## src/rtl/rbm_axi_pkg.sv

```systemverilog
// Shared definitions for the register-bus to AXI4-Lite master:
// FSM state encoding and AXI response codes.
package rbm_axi_pkg;

    typedef enum logic [2:0] {
        ST_IDLE  = 3'd0,
        ST_WRITE = 3'd1,
        ST_WRESP = 3'd2,
        ST_RADDR = 3'd3,
        ST_RDATA = 3'd4,
        ST_RSP   = 3'd5
    } state_t;

    localparam logic [1:0] RESP_OKAY   = 2'b00;
    localparam logic [1:0] RESP_EXOKAY = 2'b01;
    localparam logic [1:0] RESP_SLVERR = 2'b10;
    localparam logic [1:0] RESP_DECERR = 2'b11;

endpackage

```

## src/rtl/rbm_axil_master.sv

```systemverilog
// Single-outstanding AXI4-Lite master: turns one host command into an AXI
// write or read and returns the captured response, with a sticky phase timeout.
module rbm_axil_master
    import rbm_axi_pkg::*;
#(
    parameter int ADDR_W      = 32,
    parameter int TIMEOUT_CYC = 1024
) (
    input  logic              ACLK,
    input  logic              ARESETn,
    output logic [ADDR_W-1:0] M_AWADDR,
    output logic              M_AWVALID,
    input  logic              M_AWREADY,
    output logic [31:0]       M_WDATA,
    output logic [3:0]        M_WSTRB,
    output logic              M_WVALID,
    input  logic              M_WREADY,
    input  logic [1:0]        M_BRESP,
    input  logic              M_BVALID,
    output logic              M_BREADY,
    output logic [ADDR_W-1:0] M_ARADDR,
    output logic              M_ARVALID,
    input  logic              M_ARREADY,
    input  logic [31:0]       M_RDATA,
    input  logic [1:0]        M_RRESP,
    input  logic              M_RVALID,
    output logic              M_RREADY,
    input  logic              cmd_valid,
    output logic              cmd_ready,
    input  logic              cmd_write,
    input  logic [ADDR_W-1:0] cmd_addr,
    input  logic [31:0]       cmd_wdata,
    input  logic [3:0]        cmd_wstrb,
    output logic              rsp_valid,
    input  logic              rsp_ready,
    output logic [31:0]       rsp_rdata,
    output logic [1:0]        rsp_resp,
    output logic              timeout
);

    localparam int             CNT_W   = $clog2(TIMEOUT_CYC + 1);
    localparam logic [CNT_W-1:0] CNT_MAX = CNT_W'(TIMEOUT_CYC - 1);

    state_t             r_state;
    logic [CNT_W-1:0]   r_cnt;
    logic [ADDR_W-1:0]  r_addr;
    logic [31:0]        r_wdata;
    logic [3:0]         r_wstrb;
    logic               r_awvalid;
    logic               r_wvalid;
    logic               r_bready;
    logic               r_arvalid;
    logic               r_rready;
    logic               r_cmd_ready;
    logic               r_rsp_valid;
    logic [31:0]        r_rsp_rdata;
    logic [1:0]         r_rsp_resp;
    logic               r_timeout;

    logic               w_aw_fin;
    logic               w_w_fin;
    logic               w_in_phase;

    // A channel counts as finished once its valid has dropped or is handshaking now
    assign w_aw_fin   = ~r_awvalid | M_AWREADY;
    assign w_w_fin    = ~r_wvalid  | M_WREADY;
    assign w_in_phase = (r_state == ST_WRITE) || (r_state == ST_WRESP) ||
                        (r_state == ST_RADDR) || (r_state == ST_RDATA);

    // Transaction FSM with registered AXI and host-side outputs
    always_ff @(posedge ACLK or negedge ARESETn) begin
        if (!ARESETn) begin
            r_state     <= ST_IDLE;
            r_cnt       <= '0;
            r_addr      <= '0;
            r_wdata     <= 32'h0000_0000;
            r_wstrb     <= 4'h0;
            r_awvalid   <= 1'b0;
            r_wvalid    <= 1'b0;
            r_bready    <= 1'b0;
            r_arvalid   <= 1'b0;
            r_rready    <= 1'b0;
            r_cmd_ready <= 1'b0;
            r_rsp_valid <= 1'b0;
            r_rsp_rdata <= 32'h0000_0000;
            r_rsp_resp  <= RESP_OKAY;
            r_timeout   <= 1'b0;
        end else begin
            if (r_cnt != CNT_MAX) begin
                r_cnt <= r_cnt + 1'b1;
            end
            // Flag only; the transaction keeps waiting for the slave
            if (w_in_phase && (r_cnt == CNT_MAX)) begin
                r_timeout <= 1'b1;
            end
            case (r_state)
                ST_IDLE: begin
                    r_cnt       <= '0;
                    r_cmd_ready <= 1'b1;
                    if (cmd_valid && r_cmd_ready) begin
                        r_cmd_ready <= 1'b0;
                        r_timeout   <= 1'b0;
                        r_addr      <= cmd_addr;
                        r_wdata     <= cmd_wdata;
                        r_wstrb     <= cmd_wstrb;
                        if (cmd_write) begin
                            r_awvalid <= 1'b1;
                            r_wvalid  <= 1'b1;
                            r_state   <= ST_WRITE;
                        end else begin
                            r_arvalid <= 1'b1;
                            r_state   <= ST_RADDR;
                        end
                    end
                end
                ST_WRITE: begin
                    if (M_AWREADY) r_awvalid <= 1'b0;
                    if (M_WREADY)  r_wvalid  <= 1'b0;
                    if (w_aw_fin && w_w_fin) begin
                        r_awvalid <= 1'b0;
                        r_wvalid  <= 1'b0;
                        r_bready  <= 1'b1;
                        r_cnt     <= '0;
                        r_state   <= ST_WRESP;
                    end
                end
                ST_WRESP: begin
                    if (M_BVALID) begin
                        r_bready    <= 1'b0;
                        r_rsp_resp  <= M_BRESP;
                        r_rsp_rdata <= 32'h0000_0000;
                        r_rsp_valid <= 1'b1;
                        r_cnt       <= '0;
                        r_state     <= ST_RSP;
                    end
                end
                ST_RADDR: begin
                    if (M_ARREADY) begin
                        r_arvalid <= 1'b0;
                        r_rready  <= 1'b1;
                        r_cnt     <= '0;
                        r_state   <= ST_RDATA;
                    end
                end
                ST_RDATA: begin
                    if (M_RVALID) begin
                        r_rready    <= 1'b0;
                        r_rsp_resp  <= M_RRESP;
                        r_rsp_rdata <= M_RDATA;
                        r_rsp_valid <= 1'b1;
                        r_cnt       <= '0;
                        r_state     <= ST_RSP;
                    end
                end
                ST_RSP: begin
                    if (rsp_ready) begin
                        r_rsp_valid <= 1'b0;
                        r_cmd_ready <= 1'b1;
                        r_cnt       <= '0;
                        r_state     <= ST_IDLE;
                    end
                end
                default: begin
                    r_awvalid   <= 1'b0;
                    r_wvalid    <= 1'b0;
                    r_bready    <= 1'b0;
                    r_arvalid   <= 1'b0;
                    r_rready    <= 1'b0;
                    r_rsp_valid <= 1'b0;
                    r_cmd_ready <= 1'b0;
                    r_cnt       <= '0;
                    r_state     <= ST_IDLE;
                end
            endcase
        end
    end

    assign M_AWADDR  = r_addr;
    assign M_ARADDR  = r_addr;
    assign M_AWVALID = r_awvalid;
    assign M_WDATA   = r_wdata;
    assign M_WSTRB   = r_wstrb;
    assign M_WVALID  = r_wvalid;
    assign M_BREADY  = r_bready;
    assign M_ARVALID = r_arvalid;
    assign M_RREADY  = r_rready;
    assign cmd_ready = r_cmd_ready;
    assign rsp_valid = r_rsp_valid;
    assign rsp_rdata = r_rsp_rdata;
    assign rsp_resp  = r_rsp_resp;
    assign timeout   = r_timeout;

endmodule

```

## config.mk

```make
export PLATFORM = ihp-sg13g2
export DESIGN_NAME = rbm_axil_master
export DESIGN_NICKNAME = d
export VERILOG_FILES = /design/src/rtl/rbm_axi_pkg.sv /design/src/rtl/rbm_axil_master.sv
export SDC_FILE = /design/constraint.sdc
export NUM_CORES = 1
export LEC_CHECK = 0
export BUFFER_PORTS_ARGS = -buffer_cell sg13g2_buf_1
export CAP_MARGIN = 20
export CORE_UTILIZATION = 43
export CTS_CLUSTER_DIAMETER = 100
export DETAILED_ROUTE_END_ITERATION = 6
export GPL_ROUTABILITY_DRIVEN = 0
export GPL_TIMING_DRIVEN = 0
export PLACE_DENSITY = 0.88
export SLEW_MARGIN = 15
export SYNTH_ARGS = -nofsm -noshare
export SYNTH_HDL_FRONTEND = slang
export SYNTH_SLANG_ARGS = --single-unit
```

## constraint.sdc

```tcl
create_clock -name ACLK -period 1 [get_ports ACLK]
set_input_delay 0.05 -clock ACLK [delete_from_list [all_inputs] [get_ports ACLK]]
set_output_delay 0.05 -clock ACLK [all_outputs]
set_load 0.02 [all_outputs]
```

## ihp-sg13g2_excerpts/config.mk

```make
# From ihp-sg13g2/config.mk (excerpt)
# A value set with ?= is a default, which the design's own settings replace.
export DONT_USE_CELLS += \
sg13g2_lgcp_1 \
sg13g2_sighold \
sg13g2_slgcp_1 \
sg13g2_dfrbp_2
export CORE_MARGIN ?= 17.5
export PLACE_DENSITY ?= 0.65
export MIN_ROUTING_LAYER    ?= Metal2
export MAX_ROUTING_LAYER    ?= Metal5
```

## ihp-sg13g2_excerpts/tech.lef

```lef
# From ihp-sg13g2/lef/sg13g2_tech.lef (excerpt)
LAYER Metal2
  TYPE ROUTING ;
  DIRECTION VERTICAL ;
  PITCH 0.48 ;
  WIDTH 0.20 ;
END Metal2
LAYER Metal3
  TYPE ROUTING ;
  DIRECTION HORIZONTAL ;
  PITCH 0.42 ;
  WIDTH 0.20 ;
END Metal3
LAYER Metal4
  TYPE ROUTING ;
  DIRECTION VERTICAL ;
  PITCH 0.48 ;
  WIDTH 0.20 ;
END Metal4
LAYER Metal5
  TYPE ROUTING ;
  DIRECTION HORIZONTAL ;
  PITCH 0.42 ;
  WIDTH 0.20 ;
END Metal5
# From ihp-sg13g2/lef/sg13g2_stdcell.lef (excerpt)
SITE CoreSite
  CLASS CORE ;
  SIZE 0.48 BY 3.78 ;
END CoreSite
```

## ihp-sg13g2_excerpts/setRC.tcl

```tcl
# From ihp-sg13g2/setRC.tcl (excerpt)
# kohm/um and pF/um, for estimates until the routed wires are extracted.
set_layer_rc -layer Metal2 -resistance 2.53519E-03 -capacitance 1.69121E-04
set_layer_rc -layer Metal3 -resistance 1.54329E-03 -capacitance 1.82832E-04
set_layer_rc -layer Metal4 -resistance 6.31424E-04 -capacitance 1.66454E-04
set_layer_rc -layer Metal5 -resistance 6.84051E-04 -capacitance 8.57431E-05
set_wire_rc -signal -resistance 2.07259E-03 -capacitance 1.73072E-04
set_wire_rc -clock -resistance 2.48603E-03 -capacitance 1.44812E-04
```

## ihp-sg13g2_excerpts/cells.lib

```liberty
/* Parts of the Liberty data used for synthesis and timing (excerpt, values as in the source). It
   holds, for a selection of cell families, the type with the most total area after synthesis of the
   first run. It also covers part of the worst setup path after layout of the first run. Some of
   that path's arcs have their delay table, in full. Of an arc's conditions, only those that set its
   delay on the path are kept. The other tables are samples, cut to their first index points.
   Everything else is left out. */
/* ihp-sg13g2/lib/sg13g2_stdcell_typ_1p20V_25C.lib */
library (sg13g2_stdcell_typ_1p20V_25C) {
  delay_model : table_lookup;
  capacitive_load_unit (1,pf);
  leakage_power_unit : "1pW";
  time_unit : "1ns";
  voltage_unit : "1V";
  nom_temperature : 25;
  nom_voltage : 1.2;
  operating_conditions (sg13g2_stdcell_typ_1p20V_25C) {
    process : 1;
    temperature : 25;
    voltage : 1.2;
  }
  power_lut_template (POWER_7x7ds1) {
    variable_1 : input_transition_time;
    variable_2 : total_output_net_capacitance;
  }
  lu_table_template (TIMING_DELAY_7x7ds1) {
    variable_1 : input_net_transition;
    variable_2 : total_output_net_capacitance;
  }
  power_lut_template (passive_POWER_7x1ds1) {
    variable_1 : input_transition_time;
  }
  cell (sg13g2_a22oi_1) {
    area : 10.8486;
    cell_leakage_power : 138.865;
    pin (Y) {
      direction : "output";
      function : "!((A1*A2)+(B1*B2))";
    }
    pin (A1) {
      direction : "input";
      capacitance : 0.00310361;
    }
    pin (A2) {
      direction : "input";
      capacitance : 0.00309569;
    }
    pin (B1) {
      direction : "input";
      capacitance : 0.00303787;
    }
    pin (B2) {
      direction : "input";
      capacitance : 0.00301539;
    }
  }
  cell (sg13g2_dfrbpq_1) {
    area : 48.9888;
    cell_leakage_power : 510.516;
    pin (Q) {
      direction : "output";
      function : "IQ";
    }
    pin (CLK) {
      direction : "input";
      capacitance : 0.00276968;
      internal_power () {
        rise_power (passive_POWER_7x1ds1) {
          index_1 ("0.0186, 0.0966, 0.174");
          values ( \
            "0.0110468, 0.0106605, 0.0106869" \
          );
        }
      }
    }
    pin (D) {
      direction : "input";
      capacitance : 0.00141962;
    }
    pin (RESET_B) {
      direction : "input";
      capacitance : 0.00508666;
    }
    ff (IQ,IQN) {
      clear : "RESET_B'";
      clocked_on : "CLK";
      next_state : "D";
    }
  }
  cell (sg13g2_dfrbpq_2) {
    area : 50.8032;
    pin (Q) {
      direction : "output";
      function : "IQ";
      timing () {
        related_pin : "CLK";
        timing_sense : non_unate;
        timing_type : rising_edge;
        cell_fall (TIMING_DELAY_7x7ds1) {
          index_1 ("0.0186, 0.0966, 0.174, 0.3294, 0.6408, 1.263, 2.5074");
          index_2 ("0.001, 0.0468, 0.078, 0.1296, 0.216, 0.36, 0.6");
          values ( \
            "0.166796, 0.229169, 0.264228, 0.321604, 0.417295, 0.576601, 0.841756", \
            "0.204373, 0.266674, 0.301771, 0.359087, 0.454836, 0.614001, 0.879566", \
            "0.229688, 0.291984, 0.327085, 0.384473, 0.480137, 0.639458, 0.904642", \
            "0.266348, 0.328652, 0.363775, 0.42114, 0.516847, 0.676008, 0.941281", \
            "0.317347, 0.379652, 0.414753, 0.472102, 0.567793, 0.727, 0.992259", \
            "0.386113, 0.448498, 0.483598, 0.540978, 0.636648, 0.795895, 1.06114", \
            "0.47277, 0.535037, 0.570129, 0.627507, 0.723248, 0.882508, 1.14765" \
          );
        }
      }
    }
    pin (CLK) {
      direction : "input";
      capacitance : 0.00277906;
    }
    pin (D) {
      direction : "input";
      capacitance : 0.00142328;
    }
    pin (RESET_B) {
      direction : "input";
      capacitance : 0.00513072;
    }
    ff (IQ,IQN) {
      clear : "RESET_B'";
      clocked_on : "CLK";
      next_state : "D";
    }
  }
  cell (sg13g2_mux2_1) {
    area : 18.144;
    cell_leakage_power : 246.339;
    pin (X) {
      direction : "output";
      function : "(!S*A0)+(S*A1)";
      internal_power () {
        related_pin : "S";
        rise_power (POWER_7x7ds1) {
          index_1 ("0.0186, 0.0966, 0.174");
          index_2 ("0.001, 0.0234, 0.039");
          values ( \
            "0.00907677, 0.00945737, 0.00948487", \
            "0.00898543, 0.00934673, 0.00940513", \
            "0.00895423, 0.00924473, 0.00930633" \
          );
        }
      }
    }
    pin (A0) {
      direction : "input";
      capacitance : 0.00278055;
    }
    pin (A1) {
      direction : "input";
      capacitance : 0.00288461;
    }
    pin (S) {
      direction : "input";
      capacitance : 0.00505031;
    }
  }
  cell (sg13g2_nand2_1) {
    area : 7.2576;
    pin (Y) {
      direction : "output";
      function : "!(A*B)";
      timing () {
        related_pin : "B";
        timing_sense : negative_unate;
        timing_type : combinational;
        cell_rise (TIMING_DELAY_7x7ds1) {
          index_1 ("0.0186, 0.0966, 0.174, 0.3294, 0.6408, 1.263, 2.5074");
          index_2 ("0.001, 0.0234, 0.039, 0.0648, 0.108, 0.18, 0.3");
          values ( \
            "0.0264791, 0.090237, 0.133536, 0.204924, 0.324401, 0.523744, 0.855106", \
            "0.0522366, 0.133473, 0.178013, 0.249646, 0.36911, 0.568743, 0.899858", \
            "0.0659379, 0.1681, 0.217453, 0.29175, 0.411651, 0.610547, 0.942475", \
            "0.0840519, 0.222351, 0.284003, 0.369849, 0.497313, 0.699015, 1.03054", \
            "0.106256, 0.301444, 0.384298, 0.495999, 0.649235, 0.869541, 1.20945", \
            "0.131124, 0.403961, 0.522651, 0.673976, 0.877915, 1.15026, 1.53505", \
            "0.154918, 0.530652, 0.699457, 0.919187, 1.20134, 1.57142, 2.06205" \
          );
        }
      }
    }
    pin (A) {
      direction : "input";
      capacitance : 0.00288593;
    }
    pin (B) {
      direction : "input";
      capacitance : 0.00297812;
    }
  }
  cell (sg13g2_xor2_1) {
    area : 14.5152;
    pin (X) {
      direction : "output";
      function : "(A^B)";
      timing () {
        related_pin : "A";
        timing_sense : positive_unate;
        timing_type : combinational;
        when : "!B";
        cell_fall (TIMING_DELAY_7x7ds1) {
          index_1 ("0.0186, 0.0966, 0.174, 0.3294, 0.6408, 1.263, 2.5074");
          index_2 ("0.001, 0.0234, 0.039, 0.0648, 0.108, 0.18, 0.3");
          values ( \
            "0.0876569, 0.14919, 0.184604, 0.242274, 0.338195, 0.498148, 0.764441", \
            "0.116582, 0.179129, 0.214719, 0.272396, 0.368409, 0.528318, 0.794548", \
            "0.136023, 0.200303, 0.236138, 0.293985, 0.390034, 0.549977, 0.81617", \
            "0.163493, 0.231387, 0.267732, 0.325972, 0.422253, 0.582286, 0.848592", \
            "0.200369, 0.275194, 0.312101, 0.370525, 0.467085, 0.627113, 0.893646", \
            "0.24492, 0.331652, 0.371307, 0.431074, 0.527331, 0.686868, 0.953072", \
            "0.297372, 0.403567, 0.447461, 0.510673, 0.610219, 0.771022, 1.03849" \
          );
        }
      }
    }
    pin (A) {
      direction : "input";
      capacitance : 0.00574527;
    }
    pin (B) {
      direction : "input";
      capacitance : 0.00513561;
    }
  }
}
```

After elaboration in Yosys (flattened, before gate mapping)
Index checks and enable logic that the tools add are counted.

Reduce and logical (&&, ||, !) cells: 24. Add/subtract/negate cells: 1. Muxes and demuxes: 49. Equal/unequal tests: 17. Bitwise logic cells: 10.

Operators by type and width (count): 2-to-1 mux 11 bit (6); 2-to-1 mux 32 bit (2); case mux 32 bit (2 select lines) (1); case mux 11 bit (5 select lines) (1); 2-to-1 mux 1 bit (21); OR reduction 4 bit (5); 2-to-1 mux 3 bit (6); case mux 1 bit (3 select lines) (6); case mux 3 bit (6 select lines) (1); AND reduction 4 bit (4); != test 2 bit, second input constant (7); adder 11 x 1 -> 11 bit, second input constant (1); equality test 11 x 10 -> 1 bit, second input constant (1); != test 11 x 10 -> 1 bit, second input constant (1); AND reduction 3 bit (3); NOT 1 bit (8); equality test 3 x 2 -> 1 bit, second input constant (2); equality test 3 bit, second input constant (2); 2-to-1 mux 2 bit (3); != test 3 x 2 -> 1 bit, second input constant (2); AND reduction 6 bit (1); case mux 1 bit (4 select lines) (1); case mux 2 bit (2 select lines) (1); AND reduction 2 bit (2); 8 further kinds (13).

Bits of input ports: 114. Register bits: 124. Output and inout port bits: 142. Logic and storage cells: 116.

Depth between registers and ports, before layout
Gate-level depths: netlist of the first run.

Word-level depth: 8. Gate-level depth with buffers: 7. Mapped depth without buffers: 4.

Least setup slack after synthesis of the first run
No wires, ideal clock.

Path kind: register to register. Start: register r_cnt[0]. End: register r_cnt[0]. Stages on the path, launching flop included: 6. Required time: 878 ps. Library setup time: 122 ps. Path buffers: 1. Clock period less this slack: 1024 ps. Slack: -24 ps. Arrival time: 901 ps. Cell sequence: dfrbpq_1 nand4_1 nor4_2 nand3_1 buf_4 a21oi_2.

Word-level cells in the longest chain between the ends: 4. Elaborated cells on any way between the ends: 9. Classes of those cells: add/sub: 1; eq/ne: 1; mux: 7.

RTL lines: from (decl) (RTL line rbm_axil_master.sv:45) `logic [CNT_W-1:0] r_cnt;`; from (signal assigned) (RTL line rbm_axil_master.sv:90) `r_cnt <= r_cnt + 1'b1;`; adder 11 x 1 -> 11 bit / != test 11 x 10 -> 1 bit (equally long branches) (RTL line rbm_axil_master.sv:90, rbm_axil_master.sv:89); 2-to-1 mux 11 bit * (RTL line rbm_axil_master.sv:89) `if (r_cnt != CNT_MAX) begin`; 2-to-1 mux 11 bit, on equally long branches; case mux 11 bit (5 select lines) * (RTL line rbm_axil_master.sv:96) `case (r_state)`.

Mark *: on every way between the ends. The rest lies on a longest branch, timed or not. A chain may end at the register's enable or synchronous reset.

Final worst setup path of the first run
Start: register r_state[1]. End: register r_wvalid (netlist: M_WVALID).

Word-level cells in the longest chain between the ends: 4. Elaborated cells on any way between the ends: 13. Classes of those cells: eq/ne: 8; mux: 1; bitwise: 1; reduce/logical: 3.

RTL lines: from (decl) (RTL line rbm_axil_master.sv:44) `state_t r_state;`; from (signal assigned) (RTL line rbm_axil_master.sv:73) `r_state <= ST_IDLE;`; from (signal assigned) (RTL line rbm_axil_master.sv:109) `r_state <= ST_WRITE;`; from (signal assigned) (RTL line rbm_axil_master.sv:112) `r_state <= ST_RADDR;`; equality test 3 x 2 -> 1 bit / equality test 3 bit (equally long branches) (RTL line rbm_axil_master.sv:96); OR reduction 4 bit (no source line); NOT 1 bit (no source line); AND reduction 4 bit (no source line); to (signal assigned) (RTL line rbm_axil_master.sv:108) `r_wvalid <= 1'b1;`; to (signal assigned) (RTL line rbm_axil_master.sv:118) `if (M_WREADY) r_wvalid <= 1'b0;`; to (signal assigned) (RTL line rbm_axil_master.sv:121) `r_wvalid <= 1'b0;`; to (decl) (RTL line rbm_axil_master.sv:50) `logic r_wvalid;`.

Several ways; a longest one is shown, not always the timed one.

Use of the excerpt's cells after synthesis of the first run
Cells by type: dfrbpq_1 (count 124, total area 6074.6 sq um); mux2_1 (count 73, total area 1324.5 sq um); a22oi_1 (count 34, total area 368.9 sq um); nand2_1 (count 17, total area 123.4 sq um); xor2_1 (count 3, total area 43.5 sq um); other types (23) (count 168, total area 1435.2 sq um); total (count 419, total area 9370.1 sq um).

Cell delays on the worst setup path of the routed design of the first run
Extracted parasitics: loads include the wires, and delays are computed at the effective capacitance, not at the whole load.

Path kind: register to register. Clock arrival at the launching flip-flop: 0.3659 ns.

Arc by arc: dfrbpq_2 (timing arc CLK->Q, transitions rise->fall, input wire delay 0.0000 ns, input slew 0.0269 ns, fanout 4, load 0.0324 pF, cell delay 0.2134 ns); buf_8 (timing arc A->X, transitions fall->fall, input wire delay 0.0002 ns, input slew 0.0621 ns, fanout 2, load 0.0210 pF, cell delay 0.0908 ns); buf_16 (timing arc A->X, transitions fall->fall, input wire delay 0.0003 ns, input slew 0.0246 ns, fanout 4, load 0.0234 pF, cell delay 0.0699 ns); buf_1 (timing arc A->X, transitions fall->fall, input wire delay 0.0000 ns, input slew 0.0205 ns, fanout 2, load 0.0084 pF, cell delay 0.0717 ns); buf_1 (timing arc A->X, transitions fall->fall, input wire delay 0.0001 ns, input slew 0.0349 ns, fanout 2, load 0.0081 pF, cell delay 0.0772 ns); buf_2 (timing arc A->X, transitions fall->fall, input wire delay 0.0001 ns, input slew 0.0345 ns, fanout 1, load 0.0128 pF, cell delay 0.0842 ns); xor2_1 (timing arc A->X, transitions fall->fall, input wire delay 0.0002 ns, input slew 0.0321 ns, fanout 1, load 0.0053 pF, cell delay 0.1045 ns); a21o_1 (timing arc B1->X, transitions fall->fall, input wire delay 0.0001 ns, input slew 0.0694 ns, fanout 2, load 0.0128 pF, cell delay 0.1454 ns); nand2_1 (timing arc B->Y, transitions fall->rise, input wire delay 0.0001 ns, input slew 0.0555 ns, fanout 1, load 0.0058 pF, cell delay 0.0542 ns); nand3_1 (timing arc A->Y, transitions rise->fall, input wire delay 0.0001 ns, input slew 0.0427 ns, fanout 1, load 0.0047 pF, cell delay 0.0750 ns).

Arrival time: 1.3536 ns. Required time: 1.2407 ns. Slack: -0.1129 ns.

==> impl_metrics.env, run 1 <==
export IMPL_num_vias=5252
export IMPL_netlist_instances=419
export IMPL_nets=1037
export IMPL_dp_hpwl_um=17940
export IMPL_cts_sinks=124
export IMPL_required_ns=1.24
export IMPL_cts_tree="built"
export IMPL_diodes=0
export IMPL_cts_max_path_buffers=3
export IMPL_hold_viol=0
export IMPL_synth_top_cell_area_share_pct=64.83
export IMPL_synth_yosys_seq_area_share_pct=64.83
export IMPL_viasPerCell=5.672
export IMPL_max_freq_mhz=898.6
export IMPL_cts_max_level=5
export IMPL_worst_pin_slew_ns=0.2613
export IMPL_status="complete, but fails checks"
export IMPL_synth_area_leader_cell="dfrbpq_1"
export IMPL_dp_cells=714
export IMPL_period_needed_ns=1.113
export IMPL_power_leakage_nw=500.6
export IMPL_stdcell_area_um2=16550
export IMPL_syn_area_per_cell_um2=22.37
export IMPL_vdd_drop_max_mv=33.04
export IMPL_pre_cts_slack_ns=-0.4460
export IMPL_stdcell_count=926
export IMPL_crit_family="buffers and inverters"
export IMPL_fin_hold_ws_ns=0.06388
export IMPL_areaGrowthSynthToFinish_pct=76.63
export IMPL_dr_pass1_iters=4
export IMPL_total_power_mw=26.18
export IMPL_syn_nets=533
export IMPL_fin_setup_tns_ns=-7.052
export IMPL_grt_antenna_before_repair=0
export IMPL_nWellTaps=0
export IMPL_grt_pass1_wl_um=43600
export IMPL_nFillCells=701
export IMPL_synthTopCellsByArea="dfrbpq_1 65%, mux2_1 14%, a22oi_1 3.9%, buf_1 2.6%, inv_1 2.3%"
export IMPL_grt_max_degree=17
export IMPL_insertion_delay_ns=0.37
export IMPL_core_area_um2=21170
export IMPL_period_share_pct=111.3
export IMPL_setup_viol=114
export IMPL_wl_per_cell_um=32.51
export IMPL_port_buffer_count=255
export IMPL_critPathKind="flip-flop to flip-flop"
export IMPL_cts_clk_slew_worst_paths_ns=0.03
export IMPL_drt_total_wl_um=30100
export IMPL_ant_nets=0
export IMPL_ys_seq_elements=124
export IMPL_synth_cell_area_um2=9371
export IMPL_drv_slew=0
export IMPL_postLayoutSetupSlackWorst_ns=-0.1129
export IMPL_rsz0062_at_grt="true"
export IMPL_numCtsBuffers=49
export IMPL_boundaryPins=256
export IMPL_crit_path_top_delay_cell="dfrbpq_2"
export IMPL_hold_path_class="primary input to async pin"
export IMPL_violations="fanout limit, setup timing"
export IMPL_synth_yosys_warnings=1
export IMPL_grt_total_usage_pct=11.81
export IMPL_synth_cell_types=28
export IMPL_cp_common_cell="buf_1"
export IMPL_place_area_um2=11510
export IMPL_maxCapViolations=0
export IMPL_drc=0
export IMPL_fin_worst_skew_ns=0.01468
export IMPL_crit_chain="buf_8 -> buf_16 -> buf_1 -> buf_1 -> buf_2 -> xor2_1 -> a21o_1 -> nand2_1 -> nand3_1"
export IMPL_grt_pass1_vias=5403
export IMPL_start_util_pct=44.27
export IMPL_layout_drive_gt1_share_pct=15.33
export IMPL_die_area_um2=33350
export IMPL_drt_initial_drc_count=300
export IMPL_grt_ovfl_total=0
export IMPL_worstPathMaxFanout=4
export IMPL_die_w_um=182.6
export IMPL_power_density_nw_per_um2=1582
export IMPL_worst_ep_arrival_time_ns=1.35
export IMPL_cts_root_buf="buf_8"
export IMPL_slew_headroom_pct=89.58
export IMPL_layout_commonest_cell="buf_1"
export IMPL_drv_fanout=1
export IMPL_die_h_um=182.6
export IMPL_crit_buf_inv=5
export IMPL_mostFrequentLayoutCells="335 x buf_1, 117 x dfrbpq_1, 111 x dlygate4sd3_1"
export IMPL_finish_utilization_pct=78.20
export IMPL_cp_start_kind="flip-flop"
export IMPL_cpPeakStageDelay_ns=0.21
export IMPL_std_cell_rows=38
export IMPL_worstSetupEndpointType="flip-flop"
==> metal layers <==
| metal | vias up | track usage, % | wire (um) |
|---|---|---|---|
| Metal5 | - | 0 | 0 |
| Metal3 | 192 | 16.38 | 11780 |
| Metal1 | 2530 | - | - |
| Metal4 | 0 | 1.411 | 1615 |
| Metal2 | 2530 | 31.33 | 16710 |
==> kinds of logic after synthesis <==
kind of cell	Yosys count	share of synthesized area, %
AND/OR/NAND/NOR	61	6.041
flip-flops	124	64.83
AO/OA/AOI/OAI	62	7.035
buffers and inverters	92	6.874
XOR/XNOR	7	1.084
multiplexers	73	14.14
==> worst paths after layout <==
| check | start | to | slack [ns] | depth (start not counted) |
|---|---|---|---|---|
| worst min register to register | M_RREADY | M_RREADY | 0.30 | 2 |
| worst max register to register | r_state[1] | M_WVALID | -0.11 | 9 |
| max in group asynchronous | ARESETn | M_ARVALID | 0.05 | 5 |
| worst max-delay path | r_state[1] | M_WVALID | -0.11 | 9 |
| worst min-delay path | ARESETn | rsp_rdata[26] | 0.06 | 2 |
| min in group ACLK | M_RVALID | M_RREADY | 0.09 | 5 |
==> cell usage after synthesis <==
library cell  count
buf_4             2
o21ai_1           8
inv_1            39
or2_1             3
nor2_1            5
buf_1            33
buf_2            18
mux2_1           73
nand3_1           6
a21o_1            4
nor4_2            2
a21oi_2           2
a221oi_1          2
and4_1            1
and2_1            7
nor4_1            1
xor2_1            3
nand2_1          17
xnor2_1           4
a21oi_1          12
nand4_1           3
dfrbpq_1        124
a22oi_1          34
and3_1            2
nand2b_1          2
nand3b_1          2
nor2b_1           5
nor3_1            5
==> flip-flops by register name, summed over array words and instances (netlist names), 2 cells and up <==
name and cells:
r_cnt 11, M_WSTRB 4, rsp_rdata 32, M_WDATA 32, M_ARADDR 32, rsp_resp 2
r_state 3
==> final cells by class <==
class	instances	area [um2]	area share [%]
clock buffer	50	1511	9.131
timing repair buffer	455	5231	31.60
buffer	51	743.9	4.494
multi-input combinational	203	2745	16.58
clock inverter	4	21.77	0.1315
inverter	39	212.3	1.282
sequential	124	6087	36.78
==> what timing repair did <==
item,in CTS,in global routing
endpoints found under the hold margin,109,0
setup buffers,38,15
gates resized for setup,121,34
endpoints found under the setup margin,122,122
cloned,0,0
hold buffers,111,0
pin swaps,37,39
==> where the power goes <==
group          internal (mW)  switching, mW
Combinational           4.46           4.38
Clock                   4.76           1.95
Sequential              9.72          0.925
(Power assumes the default switching activity.)
==> run 2, diff against run 1 <==
--- a/config.mk
+++ b/config.mk
@@ -7,11 +7,13 @@
 export LEC_CHECK = 0
 export BUFFER_PORTS_ARGS = -buffer_cell sg13g2_buf_1
 export CAP_MARGIN = 20
+export CORE_MARGIN = 22
 export CORE_UTILIZATION = 43
 export CTS_CLUSTER_DIAMETER = 100
 export DETAILED_ROUTE_END_ITERATION = 6
 export GPL_ROUTABILITY_DRIVEN = 0
 export GPL_TIMING_DRIVEN = 0
+export MAX_ROUTING_LAYER = Metal4
 export PLACE_DENSITY = 0.88
 export SLEW_MARGIN = 15
 export SYNTH_ARGS = -nofsm -noshare
==> run 2 against run 1 <==
The flow still finishes with violations (fanout limit, setup timing). Routed wire length is 5.4% higher. Hold slack better by 0.056 ns. Global-route usage is 3.6 points higher. Largest power group unchanged.
==> impl_metrics.env, run 2 (synthesis results as in run 1) <==
export IMPL_status="complete, but fails checks"
export IMPL_violations="fanout limit, setup timing"
export IMPL_hold_path_cell_count=5
export IMPL_finish_utilization_pct=79.16
export IMPL_numCtsBuffers=49
export IMPL_wl_metal4_um=1544
export IMPL_crit_buf_inv=3
export IMPL_nWellTaps=0
export IMPL_areaGrowthSynthToFinish_pct=78.80
export IMPL_pre_cts_slack_ns=-0.4649
export IMPL_period_needed_ns=1.169
export IMPL_std_cell_rows=38
export IMPL_port_buffer_count=255
export IMPL_dr_pass1_iters=4
export IMPL_cts_max_level=5
export IMPL_fin_worst_skew_ns=0.007884
export IMPL_grt_ovfl_total=0
export IMPL_worstSetupEndpointType="flip-flop"
export IMPL_dp_hpwl_um=19130
export IMPL_worstPathMaxFanout=4
export IMPL_drv_fanout=1
export IMPL_grt_max_degree=17
export IMPL_rrSetupSlack_ns=-0.17
export IMPL_critPathKind="flip-flop to flip-flop"
export IMPL_wl_metal3_um=12180
export IMPL_diodes=0
export IMPL_period_share_pct=116.9
export IMPL_grt_pass1_wl_um=44890
export IMPL_cts_max_path_buffers=3
export IMPL_cts_sinks=124
export IMPL_cts_clk_slew_worst_paths_ns=0.02
export IMPL_drt_total_wl_um=31730
export IMPL_layout_commonest_cell="buf_1"
export IMPL_wl_metal2_um=18010
export IMPL_maxCapViolations=0
export IMPL_nets=1049
export IMPL_hold_viol=0
export IMPL_r2r_start="r_cnt[0]"
export IMPL_mostFrequentLayoutCells="344 x buf_1, 117 x dfrbpq_1, 111 x dlygate4sd3_1"
export IMPL_r2r_end="r_cnt[9]"
export IMPL_postLayoutSetupSlackWorst_ns=-0.1692
export IMPL_drc=0
export IMPL_grt_antenna_before_repair=0
export IMPL_grt_pass1_vias=5406
export IMPL_crit_chain="nand4_1 -> buf_2 -> nor4_2 -> buf_2 -> buf_1 -> nor2_1 -> nor3_1"
export IMPL_stdcell_count=938
export IMPL_vdd_drop_max_mv=49.72
export IMPL_required_ns=1.21
export IMPL_die_area_um2=36720
export IMPL_ff2ff_path_depth=7
export IMPL_core_area_um2=21170
export IMPL_total_power_mw=26.37
export IMPL_wl_per_cell_um=33.83
export IMPL_crit_path_top_delay_cell="dfrbpq_2"
export IMPL_ant_nets=0
export IMPL_dp_cells=714
export IMPL_layout_drive_gt1_share_pct=15.99
export IMPL_setup_viol=110
export IMPL_cts_root_buf="buf_8"
export IMPL_cp_common_cell="buf_2"
export IMPL_insertion_delay_ns=0.36
export IMPL_worst_ep_arrival_time_ns=1.38
export IMPL_rsz0062_at_grt="true"
export IMPL_worst_pin_slew_ns=0.2691
export IMPL_crit_family="simple AND/OR/NAND/NOR gates"
export IMPL_cts_tree="built"
export IMPL_die_w_um=191.6
export IMPL_hold_path_class="primary input to flip-flop"
export IMPL_drt_initial_drc_count=362
export IMPL_grt_total_usage_pct=15.44
export IMPL_power_density_nw_per_um2=1574
export IMPL_fin_hold_ws_ns=0.1196
export IMPL_slew_headroom_pct=89.27
export IMPL_max_freq_mhz=855.3
export IMPL_top_layer="Metal4"
export IMPL_die_h_um=191.6
export IMPL_cp_start_kind="flip-flop"
export IMPL_worstHoldEndpoint="M_RREADY"
export IMPL_cpPeakStageDelay_ns=0.18
export IMPL_drv_slew=0
export IMPL_viasPerCell=5.674
export IMPL_hold_start="M_RVALID"
export IMPL_num_vias=5322
export IMPL_power_leakage_nw=488.5
export IMPL_start_util_pct=44.27
export IMPL_boundaryPins=256
run 2: cell type report:
class                      instances  area, um2
clock inverter                     4      21.77
multi-input combinational        203       2771
timing repair buffer             470       5460
sequential                       124       6087
fill                             702       4411
inverter                          39      217.7
buffer                            48      687.7
clock buffer                      50       1511
run 2: worst max path at each step:
| stage | from | end | cells after the start | slack, ns |
|---|---|---|---|---|
| floorplan | r_cnt[0] | r_cnt[8] | 5 | -0.002 |
| detailed placement | r_state[0] | r_cnt[6] | 7 | -0.46 |
| finish | r_cnt[0] | r_cnt[9] | 7 | -0.17 |
| global route | r_state[2] | r_state[0] | 7 | -0.22 |
| CTS | r_state[2] | rsp_rdata[31] | 8 | -0.09 |
| global placement | ARESETn | M_ARADDR[23] | 1 | -2.16 |
run 2: through the flow:
stage | setup TNS, ns | instance area, um2
6_report | -7.609 | 16760
3_5_place_dp | -43.49 | 11510
3_3_place_gp | -280.03 | 11220
5_1_grt | -14.82 | 16760
2_1_floorplan | -0.01146 | 9373
4_1_cts | -4.982 | 16410
run 2: where the power goes:
group	total (mW)	internal, mW	switching [mW]
combinational	9.04	4.57	4.47
clock	6.68	4.75	1.92
sequential	10.6	9.72	0.929
run 2: timing repair:
action,in CTS,in global routing
resized for setup,130,36
hold endpoints to repair,109,0
hold buffers,111,0
pin swaps,33,21
endpoints found under the setup margin,121,121
setup buffers,49,18
run 2: worst min-delay path, cell delays in order:
cell and delay, ns:
buf_1 0.07, nor2b_1 0.09, o21ai_1 0.09, nand2_1 0.06
o21ai_1 0.05
run 2: routing by layer:
layer | GRT usage [%] | vias to the layer above
Metal1 | - | 2543
Metal2 | 30.46 | 2559
Metal3 | 15.24 | 220
Metal4 | 0.6734 | 0
Metal5 | - | -
==> run 3, diff against run 2 <==
--- a/config.mk
+++ b/config.mk
@@ -5,16 +5,17 @@
 export SDC_FILE = /design/constraint.sdc
 export NUM_CORES = 1
 export LEC_CHECK = 0
+export ABC_AREA = 1
 export BUFFER_PORTS_ARGS = -buffer_cell sg13g2_buf_1
 export CAP_MARGIN = 20
 export CORE_MARGIN = 22
-export CORE_UTILIZATION = 43
+export CORE_UTILIZATION = 44
 export CTS_CLUSTER_DIAMETER = 100
 export DETAILED_ROUTE_END_ITERATION = 6
 export GPL_ROUTABILITY_DRIVEN = 0
 export GPL_TIMING_DRIVEN = 0
 export MAX_ROUTING_LAYER = Metal4
-export PLACE_DENSITY = 0.88
+export PLACE_DENSITY = 0.9
 export SLEW_MARGIN = 15
 export SYNTH_ARGS = -nofsm -noshare
 export SYNTH_HDL_FRONTEND = slang
==> run 3 against run 2 <==
The flow still finishes with violations (fanout limit, setup timing). Clock power is essentially flat. Register-to-register slack lost 0.15 ns. Critical path type unchanged. Die area is 0.83% lower. Critical path depth up 4. Worst setup slack got worse by 0.15 ns.
==> impl_metrics.env, run 3 <==
export IMPL_rsz0062_at_grt="true"
export IMPL_synth_cell_area_um2=9486
export IMPL_fin_worst_skew_ns=0.006149
export IMPL_ant_nets=0
export IMPL_dp_hpwl_um=19470
export IMPL_stdcell_count=971
export IMPL_boundaryPins=256
export IMPL_drv_slew=0
export IMPL_hold_path_cell_count=5
export IMPL_cts_root_buf="buf_8"
export IMPL_crit_path_top_delay_cell="dfrbpq_2"
export IMPL_critPathKind="flip-flop to flip-flop"
export IMPL_hold_path_class="primary input to flip-flop"
export IMPL_worstHoldEndpoint="M_BREADY"
export IMPL_drt_initial_drc_count=497
export IMPL_layout_drive_gt1_share_pct=17.82
export IMPL_worstPathMaxFanout=8
export IMPL_crit_buf_inv=4
export IMPL_crit_family="simple AND/OR/NAND/NOR gates"
export IMPL_slew_headroom_pct=89.73
export IMPL_required_ns=1.21
export IMPL_areaGrowthSynthToFinish_pct=74.24
export IMPL_crit_start="r_state[2]"
export IMPL_port_buffer_count=255
export IMPL_cts_tree="built"
export IMPL_worst_ep_arrival_time_ns=1.53
export IMPL_cts_sinks=124
export IMPL_period_needed_ns=1.323
export IMPL_yosysMostFrequentCell="dfrbpq_1"
export IMPL_die_h_um=190.8
export IMPL_syn_area_per_cell_um2=20.80
export IMPL_finish_utilization_pct=78.59
export IMPL_yosys_top_cells_count="124 x dfrbpq_1, 68 x mux2_1, 51 x inv_1, 47 x nand2_1, 45 x o21ai_1"
export IMPL_r2r_start="r_state[2]"
export IMPL_power_leakage_nw=480.9
export IMPL_numCtsBuffers=49
export IMPL_crit_chain="inv_4 -> nor3_2 -> nand2b_1 -> and2_2 -> o21ai_1 -> nor2_2 -> inv_4 -> buf_16 -> buf_16 -> nand2_2 -> o21ai_1"
export IMPL_grt_antenna_before_repair=0
export IMPL_cpPeakStageDelay_ns=0.21
export IMPL_die_area_um2=36410
export IMPL_die_w_um=190.8
export IMPL_nets=1081
export IMPL_synth_yosys_warnings=1
export IMPL_maxCapViolations=0
export IMPL_hold_start="M_BVALID"
export IMPL_fin_setup_tns_ns=-25.47
export IMPL_grt_pass1_vias=5522
export IMPL_layout_commonest_cell="buf_1"
export IMPL_insertion_delay_ns=0.36
export IMPL_netlist_instances=456
export IMPL_cts_max_level=5
export IMPL_worstSetupEndpointType="flip-flop"
export IMPL_synth_cell_types=27
export IMPL_grt_ovfl_total=0
export IMPL_grt_total_usage_pct=15.93
export IMPL_grt_max_degree=17
export IMPL_setup_viol=123
export IMPL_synth_flop_cell="dfrbpq_1"
export IMPL_ff2ff_path_depth=11
export IMPL_mostFrequentLayoutCells="358 x buf_1, 120 x dfrbpq_1, 109 x dlygate4sd3_1"
export IMPL_nWellTaps=0
export IMPL_wl_per_cell_um=33.06
export IMPL_synth_top_cell_area_share_pct=64.04
export IMPL_drc=0
export IMPL_status="complete, but fails checks"
export IMPL_violations="fanout limit, setup timing"
export IMPL_cts_clk_slew_worst_paths_ns=0.02
export IMPL_syn_nets=570
export IMPL_rrSetupSlack_ns=-0.32
export IMPL_power_density_nw_per_um2=1512
export IMPL_postLayoutSetupSlackWorst_ns=-0.3233
export IMPL_std_cell_rows=38
export IMPL_diodes=0
export IMPL_worst_pin_slew_ns=0.2576
export IMPL_start_util_pct=45.11
export IMPL_max_freq_mhz=755.7
export IMPL_dr_pass1_iters=4
export IMPL_dp_cells=748
export IMPL_grt_pass1_wl_um=45680
export IMPL_cts_max_path_buffers=3
export IMPL_num_vias=5481
export IMPL_synthTopCellsByArea="dfrbpq_1 64%, mux2_1 13%, o21ai_1 4.3%, nand2_1 3.6%, buf_1 3.1%"
export IMPL_drt_total_wl_um=32100
export IMPL_cp_start_kind="flip-flop"
export IMPL_vdd_drop_max_mv=19.65
export IMPL_synth_yosys_seq_area_share_pct=64.04
export IMPL_viasPerCell=5.645
export IMPL_drv_fanout=1
export IMPL_hold_viol=0
export IMPL_synth_area_leader_cell="dfrbpq_1"
export IMPL_ys_seq_elements=124
export IMPL_period_share_pct=132.3
export IMPL_core_area_um2=21030
export IMPL_r2r_end="rsp_rdata[27]"
run 3: metrics by stage:
| step | power (mW) | area (um2) | hold slack, ns | setup slack (ns) |
|---|---|---|---|---|
| after detailed placement | 16.67 | 11850 | 0.2218 | -0.8057 |
| after CTS | 24.45 | 16360 | 0.01725 | -0.2339 |
| final | 24.99 | 16530 | 0.04672 | -0.3233 |
| after global routing | 25.92 | 16530 | 0.04218 | -0.4316 |
| after floorplan | 14.19 | 9729 | 0.1470 | -0.1528 |
| after global placement | 16.45 | 11580 | 0.2188 | -2.165 |
run 3: logic make-up after synthesis:
kind of cell    synth area share (%)
buf+inv                        7.747
xor+xnor                      0.7651
flops                          64.04
compound gates                 6.732
simple gates                   7.709
mux                            13.01
run 3: worst register-to-register path: stages, from the launching register on:
cell,delay [ns]
dfrbpq_2,0.21
inv_4,0.04
nor3_2,0.12
nand2b_1,0.12
and2_2,0.13
o21ai_1,0.09
nor2_2,0.11
inv_4,0.08
buf_16,0.09
buf_16,0.07
nand2_2,0.05
o21ai_1,0.06
run 3: area by class of cell:
cell class	count	area (um2)
Multi-Input combinational cell	230	2934
Sequential cell	124	6082
Clock inverter	4	21.77
Fill cell	713	4502
Inverter	53	324.8
Clock buffer	51	1519
Timing Repair Buffer	462	4979
Buffer	47	667.7
run 3: worst max path at each step:
| stage | end | slack, ns | cells after the start |
|---|---|---|---|
| finish | rsp_rdata[27] | -0.32 | 11 |
| global route | rsp_rdata[26] | -0.43 | 11 |
| CTS | rsp_rdata[27] | -0.23 | 11 |
| detailed placement | M_ARADDR[11] | -0.81 | 10 |
| global placement | M_ARADDR[5] | -2.16 | 1 |
| floorplan | rsp_rdata[0] | -0.15 | 10 |
run 3: power by group:
part	switching [mW]	internal, mW
clock	1.94	4.77
combinational	4.27	3.40
sequential	0.958	9.65
total	7.17	17.8
run 3: repair_timing:
| action | CTS | global route |
|---|---|---|
| endpoints found under the setup margin | 122 | 124 |
| pin swaps | 19 | 15 |
| cloned | 0 | 0 |
| hold buffers | 109 | 0 |
| gates resized for setup | 106 | 19 |
| setup buffers | 74 | 15 |
| hold endpoints to repair | 107 | 0 |
run 3: routing by layer:
layer | wire, um | vias to the layer above | track usage (%)
Metal5 | 0 | - | -
Metal4 | 2105 | 0 | 1.491
Metal3 | 11290 | 249 | 14.50
Metal2 | 18700 | 2625 | 32.24
Metal1 | - | 2607 | -
